**src/rtl/pwm_ctrl_pkg.sv**
```systemverilog
// Shared types and constants for the PWM ramp sequencer and its period tracker.
package pwm_ctrl_pkg;

  localparam int PWM_WIDTH = 8;
  localparam int PWM_STEP_W = 4;
  localparam logic [7:0] PWM_RELOAD_RST = 8'hFF;

  typedef enum logic [1:0] {
    IDLE,
    WAIT_BND,
    RAMP
  } state_t;

endpackage

```
**src/rtl/pwm_period_tracker.sv**
```systemverilog
// Mirror of the PWM counter: runs 0..reload and flags the last count of each period.
module pwm_period_tracker
  import pwm_ctrl_pkg::*;
#(
  parameter int WIDTH = PWM_WIDTH
) (
  input  logic             clk,
  input  logic             res_i,
  input  logic             enable,
  input  logic [WIDTH-1:0] reload,
  output logic             period_o
);

  logic [WIDTH-1:0] cnt;
  logic             at_last;

  assign at_last  = (cnt == reload);
  assign period_o = at_last & enable;

  // Reload is only swapped on a boundary, so the wrap to 0 lines up with the new period.
  always_ff @(posedge clk) begin
    if (res_i) begin
      cnt <= '0;
    end else if (!enable || at_last) begin
      cnt <= '0;
    end else begin
      cnt <= cnt + WIDTH'(1);
    end
  end

endmodule

```
**src/rtl/pwm_ramp_ctrl.sv**
```systemverilog
// Host-facing sequencer: latches a period/duty request, swaps the period on a
// boundary and then walks the duty toward the target once per period.
module pwm_ramp_ctrl
  import pwm_ctrl_pkg::*;
#(
  parameter int WIDTH  = PWM_WIDTH,
  parameter int STEP_W = PWM_STEP_W
) (
  input  logic              clk,
  input  logic              res_i,
  input  logic              enable_i,
  input  logic              cfg_valid_i,
  output logic              cfg_ready_o,
  input  logic [WIDTH-1:0]  cfg_reload_i,
  input  logic [WIDTH-1:0]  cfg_duty_i,
  input  logic [STEP_W-1:0] cfg_step_i,
  output logic [WIDTH-1:0]  set_thres_o,
  output logic [WIDTH-1:0]  clr_thres_o,
  output logic [WIDTH-1:0]  reload_o,
  output logic              period_o,
  output logic              busy_o,
  output logic              done_o
);

  localparam int EXT_W = WIDTH + 1;

  state_t            state;
  state_t            next_state;
  logic [WIDTH-1:0]  cur;
  logic [WIDTH-1:0]  reload_r;
  logic [WIDTH-1:0]  tgt_reload;
  logic [WIDTH-1:0]  tgt_duty;
  logic [STEP_W-1:0] step_r;
  logic              ready_r;
  logic              done_r;
  logic              period;
  logic              accept;
  logic              apply_step;
  logic              load_reload;
  logic              finish;
  logic [WIDTH-1:0]  nxt_duty;
  logic [EXT_W-1:0]  cur_ext;
  logic [EXT_W-1:0]  tgt_ext;
  logic [EXT_W-1:0]  sum;
  logic [EXT_W-1:0]  diff;

  pwm_period_tracker #(
    .WIDTH(WIDTH)
  ) u_tracker (
    .clk      (clk),
    .res_i    (res_i),
    .enable   (enable_i),
    .reload   (reload_r),
    .period_o (period)
  );

  assign accept = enable_i & cfg_valid_i & ready_r & (state == IDLE);

  // Saturating step in one extra bit: a borrow out of cur - step shows up as the top bit.
  always_comb begin
    cur_ext  = {1'b0, cur};
    tgt_ext  = {1'b0, tgt_duty};
    sum      = cur_ext + EXT_W'(step_r);
    diff     = cur_ext - EXT_W'(step_r);
    nxt_duty = tgt_duty;
    if (step_r == '0 || tgt_duty == cur) begin
      nxt_duty = tgt_duty;
    end else if (tgt_duty > cur) begin
      nxt_duty = (sum >= tgt_ext) ? tgt_duty : sum[WIDTH-1:0];
    end else begin
      nxt_duty = (diff[WIDTH] || diff <= tgt_ext) ? tgt_duty : diff[WIDTH-1:0];
    end
  end

  always_ff @(posedge clk) begin
    if (res_i) begin
      state <= IDLE;
    end else begin
      state <= next_state;
    end
  end

  always_comb begin
    next_state  = state;
    apply_step  = 1'b0;
    load_reload = 1'b0;
    finish      = 1'b0;
    if (!enable_i) begin
      next_state = IDLE;
    end else begin
      case (state)
        IDLE: begin
          if (accept) next_state = WAIT_BND;
        end
        WAIT_BND: begin
          if (period) begin
            apply_step  = 1'b1;
            load_reload = 1'b1;
            finish      = (nxt_duty == tgt_duty);
            next_state  = finish ? IDLE : RAMP;
          end
        end
        RAMP: begin
          if (period) begin
            apply_step = 1'b1;
            finish     = (nxt_duty == tgt_duty);
            next_state = finish ? IDLE : RAMP;
          end
        end
        default: next_state = IDLE;
      endcase
    end
  end

  // Dropping enable clears duty and the pending request but keeps the programmed period.
  always_ff @(posedge clk) begin
    if (res_i) begin
      cur        <= '0;
      reload_r   <= WIDTH'(PWM_RELOAD_RST);
      tgt_reload <= '0;
      tgt_duty   <= '0;
      step_r     <= '0;
      ready_r    <= 1'b0;
      done_r     <= 1'b0;
    end else begin
      done_r  <= finish;
      ready_r <= enable_i && (next_state == IDLE);
      if (!enable_i) begin
        cur        <= '0;
        tgt_reload <= '0;
        tgt_duty   <= '0;
        step_r     <= '0;
      end else begin
        if (accept) begin
          tgt_reload <= cfg_reload_i;
          tgt_duty   <= cfg_duty_i;
          step_r     <= cfg_step_i;
        end
        if (apply_step) cur <= nxt_duty;
        if (load_reload) reload_r <= tgt_reload;
      end
    end
  end

  assign set_thres_o = '0;
  assign clr_thres_o = cur;
  assign reload_o    = reload_r;
  assign period_o    = period;
  assign busy_o      = (state != IDLE);
  assign cfg_ready_o = ready_r;
  assign done_o      = done_r;

endmodule
```
**config.mk**
```make
export PLATFORM = ihp-sg13g2
export DESIGN_NAME = pwm_ramp_ctrl
export DESIGN_NICKNAME = d
export VERILOG_FILES = /design/src/rtl/pwm_ctrl_pkg.sv /design/src/rtl/pwm_period_tracker.sv /design/src/rtl/pwm_ramp_ctrl.sv
export SDC_FILE = /design/constraint.sdc
export NUM_CORES = 1
export LEC_CHECK = 0
export ABC_AREA = 1
export BUFFER_PORTS_ARGS = -buffer_cell sg13g2_buf_4
export CAP_MARGIN = 30
export CORE_MARGIN = 20
export CORE_UTILIZATION = 25
export CTS_BUF_LIST = sg13g2_buf_4
export DETAILED_ROUTE_END_ITERATION = 10
export GPL_ROUTABILITY_DRIVEN = 0
export PLACE_DENSITY = 0.37
export SLEW_MARGIN = 15
export SYNTH_ARGS = -nofsm -noshare
export SYNTH_HDL_FRONTEND = slang
export SYNTH_SLANG_ARGS = --single-unit
```
**constraint.sdc**
```tcl
create_clock -name clk -period 2.03 [get_ports clk]
set_input_delay 0.1015 -clock clk [delete_from_list [all_inputs] [get_ports clk]]
set_output_delay 0.1015 -clock clk [all_outputs]
set_load 0.1 [all_outputs]
```
==> reports/qor.txt, run 1 <==
clock latency on the worst-skew pair -> 0.25 ns
clock tree from TritonCTS -> done
buffer cell driving the clock tree root -> buf_4
post-route cell area -> 7140 µm²
Antenna diodes -> 0
total area of multi-input combinational cells -> 2760 µm²
start point of the critical path -> step_r[1]
max-capacitance violation count -> 0
placement-stage worst setup slack -> -0.119 ns
detailed-router iteration count before antenna repair -> 4
startpoint type of the worst setup path -> flip-flop
worst vdd ir -> 4960 µV
antenna violations before repair -> 0
die outline width -> 188 µm
Data arrival, critical path -> 2.20 ns
crit path time final -> 2.08 ns
die height -> 188 µm
flop and latch count out of synthesis -> 48
routed length on Metal3 -> 6.48 mm
Filler Cells Inserted -> 1,470
number of placement rows -> 38
kind of critical path -> reg -> reg
antenna-violating nets left -> 0
Pwr Density -> 268 nW/µm²
number of max-fanout violations in the final report -> 0
IO Port Bufs -> 43
Remaining DRCs -> 0
number of global-route vias before repair -> 3,074
total global-route track usage -> 4.99%
CTS Hold Buffers Added -> 0
Fin Hold WS -> 0.0451 ns
Area after DPL -> 6660 µm²
# H-tree levels -> 3
Iteration-0 DRC Markers -> 92
DR WL/cell -> 22.6 µm
share of final-layout standard cells stronger than drive strength 1 -> 17.8%
violations in the final reports -> setup timing
minimum setup slack in the final design -> -0.0484 ns
worst min-delay path class -> in -> reg
unrepaired setup endpoints after global routing -> yes
achievable clock frequency -> 0.481 GHz
core region area -> 21,200 µm²
Static Leakage -> 0.898 µW
Util after Layout -> 33.6%
clock transition at the registers of the reported paths -> 0.06 ns
# nets final -> 598
worst endpoint required time -> 2.16 ns
WL final -> 13.0 mm
CTS buffer count -> 9
post-synthesis instance area -> 5500 µm²
WL Metal2 -> 6.37 mm
maximum fanout along the worst path -> 3
sequential cell area fraction in the yosys report -> 42.7%
Final Max Tran Viols -> 0
number of placed I/O pins -> 52
area occupied by registers -> 2370 µm²
type of element capturing the critical path -> flip-flop
Detailed Place HPWL -> 10.2 mm
total of endpoints with negative setup slack in the final report -> 6
synthesized netlist cell count -> 417
routed wl Metal4 -> 177 µm
Worst Min Path Start -> cfg_duty_i[7]
# Taps -> 0
Post-Syn Area per Cell -> 13.2 µm²
via density per instance -> 5.14
wire length of the first global-routing pass -> 19.9 mm
GRT Residual Overflow -> 0
number of synthesis warnings -> 1
actual transition at the worst max-transition pin -> 0.295 ns
total clock sinks -> 48
RR Startpoint -> step_r[1]
maximum number of pins on one net before global-route repair -> 9
area growth from synthesis to final layout -> 29.8%
final clock period utilization by the worst path -> 102%
Final Hold Vio Count -> 0
maximum clock path buffer count -> 2
Setup Skew -> 0.0138 ns
die outline area -> 35,500 µm²
Cell variety after synth -> 27
number of vias in the routed layout -> 2,970
relative slew slack -> 88.2%
result of the run -> finished, violations left
initial standard-cell utilization of the core -> 25.9%
## power by group
group          internal, µW  switching [µW]
logic                  88.4             139
registers              1260            3.99
clock network           173             246
## cells in the mapped netlist (all sizes together)
cell type	number	share of area, %
a21o	8	1.8
a21oi	40	6.6
a22oi	6	1.2
and2	1	0.16
and3	2	0.46
buf	17	2.4
dfrbpq	48	43
inv	54	5.4
nand2	83	12
nand2b	5	0.82
nand3	19	3.1
nand4	7	1.4
nor2	38	5.2
nor2b	6	1.1
nor3	11	1.9
o21ai	48	7.9
or2	1	0.16
tiehi	1	0.13
tielo	1	0.13
xnor2	16	4.2
xor2	5	1.3
## metrics by stage
stage	setup TNS (ns)	total power (µW)	std cells
after global placement	-0.312	1480	530
after detailed placement	-0.309	1480	530
after global routing	-2.09	1990	578
final	-0.0884	1910	578
after floorplan	-0.00926	1420	471
after CTS	0	1910	563
## area by class of cell
cell class	count	area share, %
Clock inverter	6	0.457
Tie cell	56	5.69
Timing Repair Buffer	109	16.0
Multi-Input combinational cell	296	38.6
Sequential cell	48	33.2
Inverter	54	4.27
Clock buffer	9	1.83
## timing repair
action	in CTS	in global routing
gates resized for setup	4	14
setup buffers	18	16
endpoints found under the hold margin	0	0
pin swaps	7	14
endpoints found under the setup margin	9	11
cloned	0	0
## placed cells by master (no fill, tap or decap), types with 9 or more instances in the layout
master,n
nand2_1,65
buf_1,60
inv_1,56
buf_4,54
o21ai_1,48
tiehi,48
a21oi_1,38
dfrbpq_1,36
nor2_1,33
nand3_1,19
nand2_2,18
xnor2_1,16
dfrbpq_2,12
nor3_1,9
## registers in the layout, summed over array words and instances (netlist names)
register,count
cfg_ready_o,1
clr_thres_o,8
done_o,1
reload_o,8
state,2
step_r,4
tgt_duty,8
tgt_reload,8
u_tracker.cnt,8
## layer usage
layer	track usage, %	share of wire, %	vias to the layer above
Metal5	0	0	-
Metal4	0	1.4	0
Metal3	9.10	50	28
Metal2	11.0	49	1291
Metal1	-	-	1651
## cells by family after synthesis
logic type / after synthesis / synth area share (%)
other cells: 2 / 0.264
compound gates: 102 / 17.5
simple gates: 173 / 26.1
buf+inv: 71 / 7.81
xor+xnor: 21 / 5.54
flops: 48 / 42.7
## worst max-delay path: stages (launching register included)
cell	delay, ns
dfrbpq_2	0.20
xnor2_1	0.12
buf_1	0.09
buf_1	0.07
nor2_1	0.06
nor2b_1	0.06
o21ai_1	0.14
nand2_1	0.11
nand2_1	0.06
nand3_1	0.13
xnor2_1	0.13
buf_1	0.10
a21oi_1	0.06
nand2_1	0.06
nand2_2	0.09
buf_1	0.09
nand2_1	0.04
nand3_1	0.08
nor2_1	0.07
nand2_1	0.06
nand2_1	0.05
a21oi_2	0.08
## final timing paths
| check | endpoint | cells past startpoint | slack [ns] |
|---|---|---|---|
| worst min register to register | tgt_reload[3] | 2 | 0.30 |
| worst min-delay path | tgt_duty[7] | 3 | 0.05 |
| worst max-delay path | clr_thres_o[1] | 21 | -0.05 |
| worst max register to register | clr_thres_o[1] | 21 | -0.05 |
Power figures use the tool's default switching activity.
==> run 2: changes to the inputs <==
--- a/config.mk
+++ b/config.mk
@@ -8,13 +8,16 @@
 export ABC_AREA = 1
 export BUFFER_PORTS_ARGS = -buffer_cell sg13g2_buf_4
 export CAP_MARGIN = 30
+export CORE_ASPECT_RATIO = 0.8
 export CORE_MARGIN = 20
 export CORE_UTILIZATION = 25
 export CTS_BUF_LIST = sg13g2_buf_4
 export DETAILED_ROUTE_END_ITERATION = 10
 export GPL_ROUTABILITY_DRIVEN = 0
 export PLACE_DENSITY = 0.37
+export SETUP_SLACK_MARGIN = 0.5
 export SLEW_MARGIN = 15
 export SYNTH_ARGS = -nofsm -noshare
 export SYNTH_HDL_FRONTEND = slang
 export SYNTH_SLANG_ARGS = --single-unit
+export TNS_END_PERCENT = 10
==> reports/qor.txt, run 2 (same netlist as run 1, synthesis figures left out) <==
achievable clock frequency -> 0.489 GHz (+1.6%)
Worst Min Path Start -> cfg_duty_i[4]
Final Max Tran Viols -> 0 (unchanged)
final clock period utilization by the worst path -> 101% (-1.6 points)
worst r2r path cells -> 23 (+9.5%)
GRT Residual Overflow -> 0 (unchanged)
die outline area -> 35,600 µm² (+0.21%)
total of endpoints with negative setup slack in the final report -> 2 (-4)
die height -> 173 µm (-8.3%)
minimum setup slack in the final design -> -0.0163 ns (+0.0320 ns)
via density per instance -> 5.12 (-0.34%)
# Taps -> 0 (unchanged)
crit path time final -> 2.05 ns (-0.0320 ns)
CTS Hold Buffers Added -> 0 (unchanged)
Antenna diodes -> 0 (unchanged)
buffer and inverter count on the worst path -> 5 (+1)
Setup Skew -> 0.0118 ns (-0.00208 ns)
Filler Cells Inserted -> 1,479 (+0.61%)
initial standard-cell utilization of the core -> 25.9% (-0.057 points)
Pwr Density -> 267 nW/µm² (-0.40%)
most common library cell in the layout ignoring fill and taps -> nand2_1
relative slew slack -> 84.9% (-3.3 points)
area occupied by registers -> 2370 µm² (unchanged)
clock transition at the registers of the reported paths -> 0.06 ns (about the same)
number of placement rows -> 34 (-11%)
startpoint type of the worst setup path -> flip-flop
die outline width -> 206 µm (+9.3%)
result of the run -> finished, violations left
total area of multi-input combinational cells -> 2760 µm² (+0.13%)
CTS buffer count -> 9 (unchanged)
core region area -> 21,300 µm² (+0.22%)
RR Startpoint -> clr_thres_o[1]
most frequent CP cell -> nand2_2
number of placed I/O pins -> 52 (unchanged)
crit-path max cell delay -> 0.22 ns (+0.02 ns)
routed wl Metal4 -> 162 µm (-8.5%)
number of vias in the routed layout -> 2,970 (unchanged)
share of final-layout standard cells stronger than drive strength 1 -> 18.8% (+0.97 points)
slack of the worst reg-to-reg path -> -0.02 ns (+0.03 ns)
Post-Layout Cell Count -> 580 (+0.35%)
detailed-router iteration count before antenna repair -> 4 (unchanged)
max-capacitance violation count -> 0 (unchanged)
Data arrival, critical path -> 2.17 ns (-0.03 ns)
area growth from synthesis to final layout -> 30.2%
IO Port Bufs -> 43 (unchanged)
Final Hold Vio Count -> 0 (unchanged)
buffer cell driving the clock tree root -> buf_4
worst min-delay path class -> in -> reg
actual transition at the worst max-transition pin -> 0.378 ns (+0.0827 ns)
clock latency on the worst-skew pair -> 0.25 ns (about the same)
unrepaired setup endpoints after global routing -> yes
maximum fanout along the worst path -> 5 (+2)
Iteration-0 DRC Markers -> 86 (-6.5%)
violations in the final reports -> setup timing
wire length of the first global-routing pass -> 20.5 mm (+2.9%)
worst endpoint required time -> 2.15 ns (about the same)
DR WL/cell -> 22.9 µm (+1.4%)
Detailed Place HPWL -> 10.8 mm (+5.4%)
worst vdd ir -> 3000 µV (-39%)
routed length on Metal3 -> 7.17 mm (+11%)
Min-Delay Endpoint -> tgt_duty[4]
type of element capturing the critical path -> flip-flop
Remaining DRCs -> 0 (unchanged)
number of global-route vias before repair -> 3,214 (+4.6%)
cell count after placement -> 553 (+4.3%)
antenna-violating nets left -> 0 (unchanged)
WL final -> 13.3 mm (+1.7%)
Static Leakage -> 0.899 µW (about the same)
antenna violations before repair -> 0 (unchanged)
kind of critical path -> reg -> reg
WL Metal2 -> 5.93 mm (-7.0%)
worst reg2reg endpoint -> clr_thres_o[0]
total global-route track usage -> 5.22% (+0.23 points)
total clock sinks -> 48 (unchanged)
# nets final -> 599 (+0.17%)
cell with the largest stage delay on the worst path -> dfrbpq_2
maximum clock path buffer count -> 2 (unchanged)
total power after layout -> 1910 µW (about the same)
number of stages on the worst setup path -> 23 (+9.5%)
maximum number of pins on one net before global-route repair -> 9 (unchanged)
clock tree from TritonCTS -> done
leading cell types in the layout, fill and taps excluded -> 64 x nand2_1, 57 x inv_1, 56 x buf_1
crit-path cells -> xnor2_1 > nand2_2 > nand2_2 > nand2_2 > nand2_2 > nand2_2 > nand3_1 > buf_4 > buf_2 > nor2_2 > buf_2 > nand2_2 > xor2_1 > inv_1 > nand2_2 > nand2_2 > nand3_1 > nand2_2 > nand2_2 > buf_1 > nand2_1 > nand3_1 > a21oi_2
kind of cell adding the most delay to the critical path -> simple AND/OR/NAND/NOR gates
number of max-fanout violations in the final report -> 0 (unchanged)
# H-tree levels -> 3 (unchanged)
depth of the worst hold-timing path -> 3 (unchanged)
-- run 2: cell count changes in the layout (fill, tap and decap cells not counted) --
| cell | before | now |
|---|---|---|
| buf_2 | 3 | 8 |
| buf_1 | 60 | 56 |
| inv_1 | 56 | 57 |
| inv_2 | 3 | 4 |
| inv_4 | 1 | 0 |
| nand2_1 | 65 | 64 |
| nand2_2 | 18 | 19 |
-- run 2: worst max-delay path by stage --
| stage | startpoint | slack (ns) | end |
|---|---|---|---|
| floorplan | clr_thres_o[1] | -0.009 | state[1] |
| global placement | clr_thres_o[1] | -0.14 | clr_thres_o[2] |
| detailed placement | clr_thres_o[0] | -0.09 | clr_thres_o[0] |
| CTS | clr_thres_o[1] | -0.05 | clr_thres_o[0] |
| global route | clr_thres_o[1] | -0.24 | clr_thres_o[0] |
| finish | clr_thres_o[1] | -0.02 | clr_thres_o[0] |
-- run 2: report_power, final --
| group | total (µW) | switching (µW) | internal [µW] |
|---|---|---|---|
| clock network | 426 | 250 | 174 |
| logic | 220 | 139 | 81.0 |
| registers | 1270 | 3.98 | 1260 |
| total | 1910 | 393 | 1520 |
-- run 2: cell type report --
class	instances	share of cell area (%)
clock inverters	7	0.532
clock buffers	9	1.82
flip-flops and latches	48	33.1
multi-input cells	296	38.5
repair buffers	110	16.1
tie cells	56	5.67
inverters	54	4.20
-- run 2: stage by stage --
step | hold slack (ns) | cell area (µm²) | worst slack [ns] | setup TNS (ns) | util, %
4_1_cts | 0.0329 | 7090 | -0.0481 | -0.191 | 33.3
5_1_grt | 0.0306 | 7170 | -0.242 | -1.94 | 33.7
2_1_floorplan | 0.241 | 5920 | -0.00926 | -0.00926 | -
6_report | 0.0523 | 7170 | -0.0163 | -0.0216 | 33.7
3_3_place_gp | 0.287 | 6850 | -0.137 | -0.662 | 32.2
3_5_place_dp | 0.287 | 6850 | -0.0940 | -0.360 | 32.2
-- run 2: repair_timing --
item | 4_1_cts | 5_1_grt
setup endpoints to repair | 16 | 18
setup buffers | 9 | 2
resized for setup | 2 | 13
pin swaps | 6 | 3
-- run 2: worst reg2reg max path, delay by kind of cell (launching register included) --
kind | cells | stage delay, ns
flip-flops | 1 | 0.22
XOR/XNOR | 2 | 0.24
AO/OA/AOI/OAI | 1 | 0.08
buffers and inverters | 5 | 0.42
AND/OR/NAND/NOR | 15 | 0.96
-- run 2: routing by layer --
metal | global-route usage, % | share of wire, %
Metal3 | 9.97 | 54
Metal2 | 11.0 | 45
Metal5 | 0 | 0
Metal4 | 0 | 1.2
==> run 3: changes to the inputs <==
--- a/config.mk
+++ b/config.mk
@@ -19,5 +19,6 @@
 export SLEW_MARGIN = 15
 export SYNTH_ARGS = -nofsm -noshare
 export SYNTH_HDL_FRONTEND = slang
+export SYNTH_HIERARCHICAL = 1
 export SYNTH_SLANG_ARGS = --single-unit
 export TNS_END_PERCENT = 10
==> reports/qor.txt, run 3 <==
final clock period utilization by the worst path -> 97.2% (-3.6 points)
clock tree from TritonCTS -> done
wire length of the first global-routing pass -> 21.6 mm (+5.7%)
area occupied by registers -> 2380 µm² (+0.38%)
kind of critical path -> reg -> reg
antenna violations before repair -> 0 (unchanged)
number of global-route vias before repair -> 3,182 (-1.0%)
type of element capturing the critical path -> flip-flop
Worst Min Path Start -> cfg_step_i[1]
maximum clock path buffer count -> 2 (unchanged)
number of vias in the routed layout -> 2,974 (+0.13%)
Area after DPL -> 6730 µm² (-1.7%)
relative slew slack -> 87.5% (+2.6 points)
worst r2r path cells -> 22 (-4.3%)
actual transition at the worst max-transition pin -> 0.313 ns (-0.0648 ns)
most frequent cells after synthesis -> 54 x nand2_1, 51 x inv_1, 48 x dfrbpq_1, 48 x o21ai_1, 44 x nor2_1
Metal3 Use GR -> 10.7% (+0.74 points)
via density per instance -> 5.08 (-0.89%)
Filler Cells Inserted -> 1,496 (+1.1%)
library cell with the highest instance count after synthesis -> nand2_1
most common library cell in the layout ignoring fill and taps -> buf_1
unrepaired setup endpoints after global routing -> yes
Remaining DRCs -> 0 (unchanged)
max-capacitance violation count -> 0 (unchanged)
# H-tree levels -> 3 (unchanged)
Metal4 routing resource usage after global routing -> 0.0242% (+0.024 points)
WL final -> 14.1 mm (+6.4%)
Yosys top cell by area -> dfrbpq_1
worst vdd ir -> 3200 µV (+6.6%)
startpoint type of the worst setup path -> flip-flop
clock latency on the worst-skew pair -> 0.25 ns (about the same)
Cell variety after synth -> 29 (+7.4%)
antenna-violating nets left -> 0 (unchanged)
Yosys top cell area share -> 41.9% (-0.84 points)
Fin Hold WS -> 0.0580 ns (+0.00569 ns)
Min-Delay Endpoint -> step_r[1]
die outline area -> 36,100 µm² (+1.6%)
sequential cell area fraction in the yosys report -> 41.9% (-0.84 points)
core region area -> 21,500 µm² (+0.87%)
depth of the worst hold-timing path -> 3 (unchanged)
worst reg2reg endpoint -> clr_thres_o[2]
worst endpoint required time -> 2.17 ns (+0.02 ns)
Detailed Place HPWL -> 11.3 mm (+5.3%)
share of final-layout standard cells stronger than drive strength 1 -> 22.2% (+3.4 points)
number of placement rows -> 34 (unchanged)
top cells by area, synth -> dfrbpq_1 42%, o21ai_1 7.8%, nand2_1 7.0%, nor2_1 5.7%, a21oi_1 5.3%
GRT Residual Overflow -> 0 (unchanged)
initial standard-cell utilization of the core -> 26.2% (+0.29 points)
share of synthesized area spent on multiplexers -> 0% (unchanged)
die outline width -> 208 µm (+0.81%)
Iteration-0 DRC Markers -> 93 (+8.1%)
# Taps -> 0 (unchanged)
xor and xnor area share after synthesis -> 5.95% (+0.41 points)
WL Metal2 -> 6.50 mm (+9.7%)
area fraction in and, or, nand and nor cells after synthesis -> 27.2% (+1.0 points)
global routing usage on Metal2 -> 10.8% (-0.20 points)
total clock sinks -> 48 (unchanged)
number of max-fanout violations in the final report -> 0 (unchanged)
number of synthesis warnings -> 4 (+3)
flop and latch count out of synthesis -> 48 (unchanged)
maximum number of pins on one net before global-route repair -> 9 (unchanged)
worst min-delay path class -> in -> reg
Util after Layout -> 34.2% (+0.58 points)
clock transition at the registers of the reported paths -> 0.06 ns (about the same)
achievable clock frequency -> 0.507 GHz (+3.7%)
post-synthesis compound-gate area fraction -> 17.0% (-0.57 points)
CTS buffer count -> 9 (unchanged)
result of the run -> finished clean
post-synthesis instance area -> 5620 µm² (+2.0%)
Data arrival, critical path -> 2.11 ns (-0.06 ns)
area growth from synthesis to final layout -> 30.9%
crit-path max cell delay -> 0.24 ns (+0.02 ns)
largest family of logic cells by synthesized area -> simple AND/OR/NAND/NOR gates
slack of the worst reg-to-reg path -> 0.06 ns (+0.07 ns)
Final Hold Vio Count -> 0 (unchanged)
routed length on Metal3 -> 7.51 mm (+4.8%)
detailed-router iteration count before antenna repair -> 4 (unchanged)
IO Port Bufs -> 43 (unchanged)
total of endpoints with negative setup slack in the final report -> 0 (-2)
Final Max Tran Viols -> 0 (unchanged)
crit-path cells -> nor2_2 > o21ai_1 > xnor2_1 > buf_1 > buf_2 > buf_2 > buf_1 > buf_1 > buf_1 > buf_1 > buf_1 > buf_1 > buf_1 > buf_1 > buf_1 > buf_1 > buf_1 > buf_1 > buf_2 > a22oi_1 > nor2b_1 > nor3_2
most instantiated flip-flop cell in the synthesis netlist -> dfrbpq_1
busiest layer in global routing -> Metal2
total global-route track usage -> 5.40% (+0.17 points)
Post-Syn Area per Cell -> 13.3 µm² (+1.0%)
die height -> 174 µm (+0.77%)
leading cell types in the layout, fill and taps excluded -> 62 x buf_1, 55 x inv_1, 52 x buf_4
placement-stage worst setup slack -> -0.0333 ns (+0.0607 ns)
RR Startpoint -> clr_thres_o[0]
Antenna diodes -> 0 (unchanged)
synthesized netlist cell count -> 421 (+0.96%)
Setup Skew -> 0.0141 ns (+0.00234 ns)
most frequent CP cell -> buf_1
minimum setup slack in the final design -> 0.0562 ns (+0.0725 ns)
post-route cell area -> 7350 µm² (+2.6%)
cell with the largest stage delay on the worst path -> dfrbpq_2
routed wl Metal4 -> 91 µm (-44%)
Static Leakage -> 0.898 µW (-0.12%)
DR WL/cell -> 24.1 µm (+5.3%)
crit path time final -> 1.97 ns (-0.0725 ns)
number of placed I/O pins -> 52 (unchanged)
buffer cell driving the clock tree root -> buf_4
# nets final -> 605 (+1.0%)
Pwr Density -> 258 nW/µm² (-3.3%)
total area of multi-input combinational cells -> 2890 µm² (+4.9%)
maximum fanout along the worst path -> 4 (-1)
-- run 3: changes by cell type after synthesis, moves of 3 or more --
cell,previous run,this run
nand2_1,71,54
nor2_1,35,44
a21oi_1,40,33
nor2b_1,4,9
nor3_2,1,5
nand2_2,12,15
-- run 3: metal layers --
layer	part of all wire, %	vias to the layer above
Metal3	53	22
Metal4	0.65	0
Metal2	46	1281
Metal5	0	-
Metal1	-	1671
-- run 3: cell type report --
class                           instances  share of cell area (%)
Clock buffer                            9                    1.78
Clock inverter                          7                   0.518
Inverter                               55                    4.44
Multi-Input combinational cell        299                    39.4
Sequential cell                        48                    32.4
Tie cell                               56                    5.53
Timing Repair Buffer                  112                    16.0
-- run 3: how the worst max path moves through the flow --
stage | start | to | slack [ns] | cells past startpoint
global route | clr_thres_o[0] | clr_thres_o[2] | -0.1 | 22
detailed placement | step_r[1] | clr_thres_o[2] | -0.03 | 17
floorplan | clr_thres_o[1] | clr_thres_o[1] | 0.14 | 21
CTS | step_r[1] | clr_thres_o[1] | 0.12 | 22
finish | clr_thres_o[0] | clr_thres_o[2] | 0.06 | 22
global placement | step_r[1] | clr_thres_o[3] | -0.01 | 17
-- run 3: worst max-delay path, delay by kind of cell, from the launching register on --
family / cells / cell delay (ns)
AO/OA/AOI/OAI: 2 / 0.23
flip-flops: 1 / 0.24
buffers and inverters: 16 / 1.07
AND/OR/NAND/NOR: 3 / 0.18
XOR/XNOR: 1 / 0.14
-- run 3: timing repair --
| action | 4_1_cts | 5_1_grt |
|---|---|---|
| hold endpoints to repair | 1 | 0 |
| setup buffers | 38 | 4 |
| setup endpoints to repair | 11 | 18 |
| hold buffers | 1 | 0 |
| pin swaps | 18 | 10 |
| resized for setup | 13 | 18 |
-- run 3: metrics by stage --
step | total power [µW] | std cells | TNS (ns)
5_1_grt | 1980 | 586 | -0.610
2_1_floorplan | 1420 | 474 | 0
6_report | 1900 | 586 | 0
3_5_place_dp | 1480 | 527 | -0.144
3_3_place_gp | 1480 | 527 | -0.0320
4_1_cts | 1920 | 582 | 0
-- run 3: kinds of logic (layout without fill, tap and decap cells) --
| group | count (synthesis) | count (layout) |
|---|---|---|
| AO/OA/AOI/OAI | 99 | 99 |
| XOR/XNOR | 23 | 23 |
| buffers and inverters | 71 | 183 |
| flip-flops | 48 | 48 |
| other | 3 | 56 |
| AND/OR/NAND/NOR | 177 | 177 |
-- run 3: power breakdown --
group / switching [µW] / internal, µW
combinational: 137 / 76.1
clock: 240 / 174
sequential: 4.95 / 1260
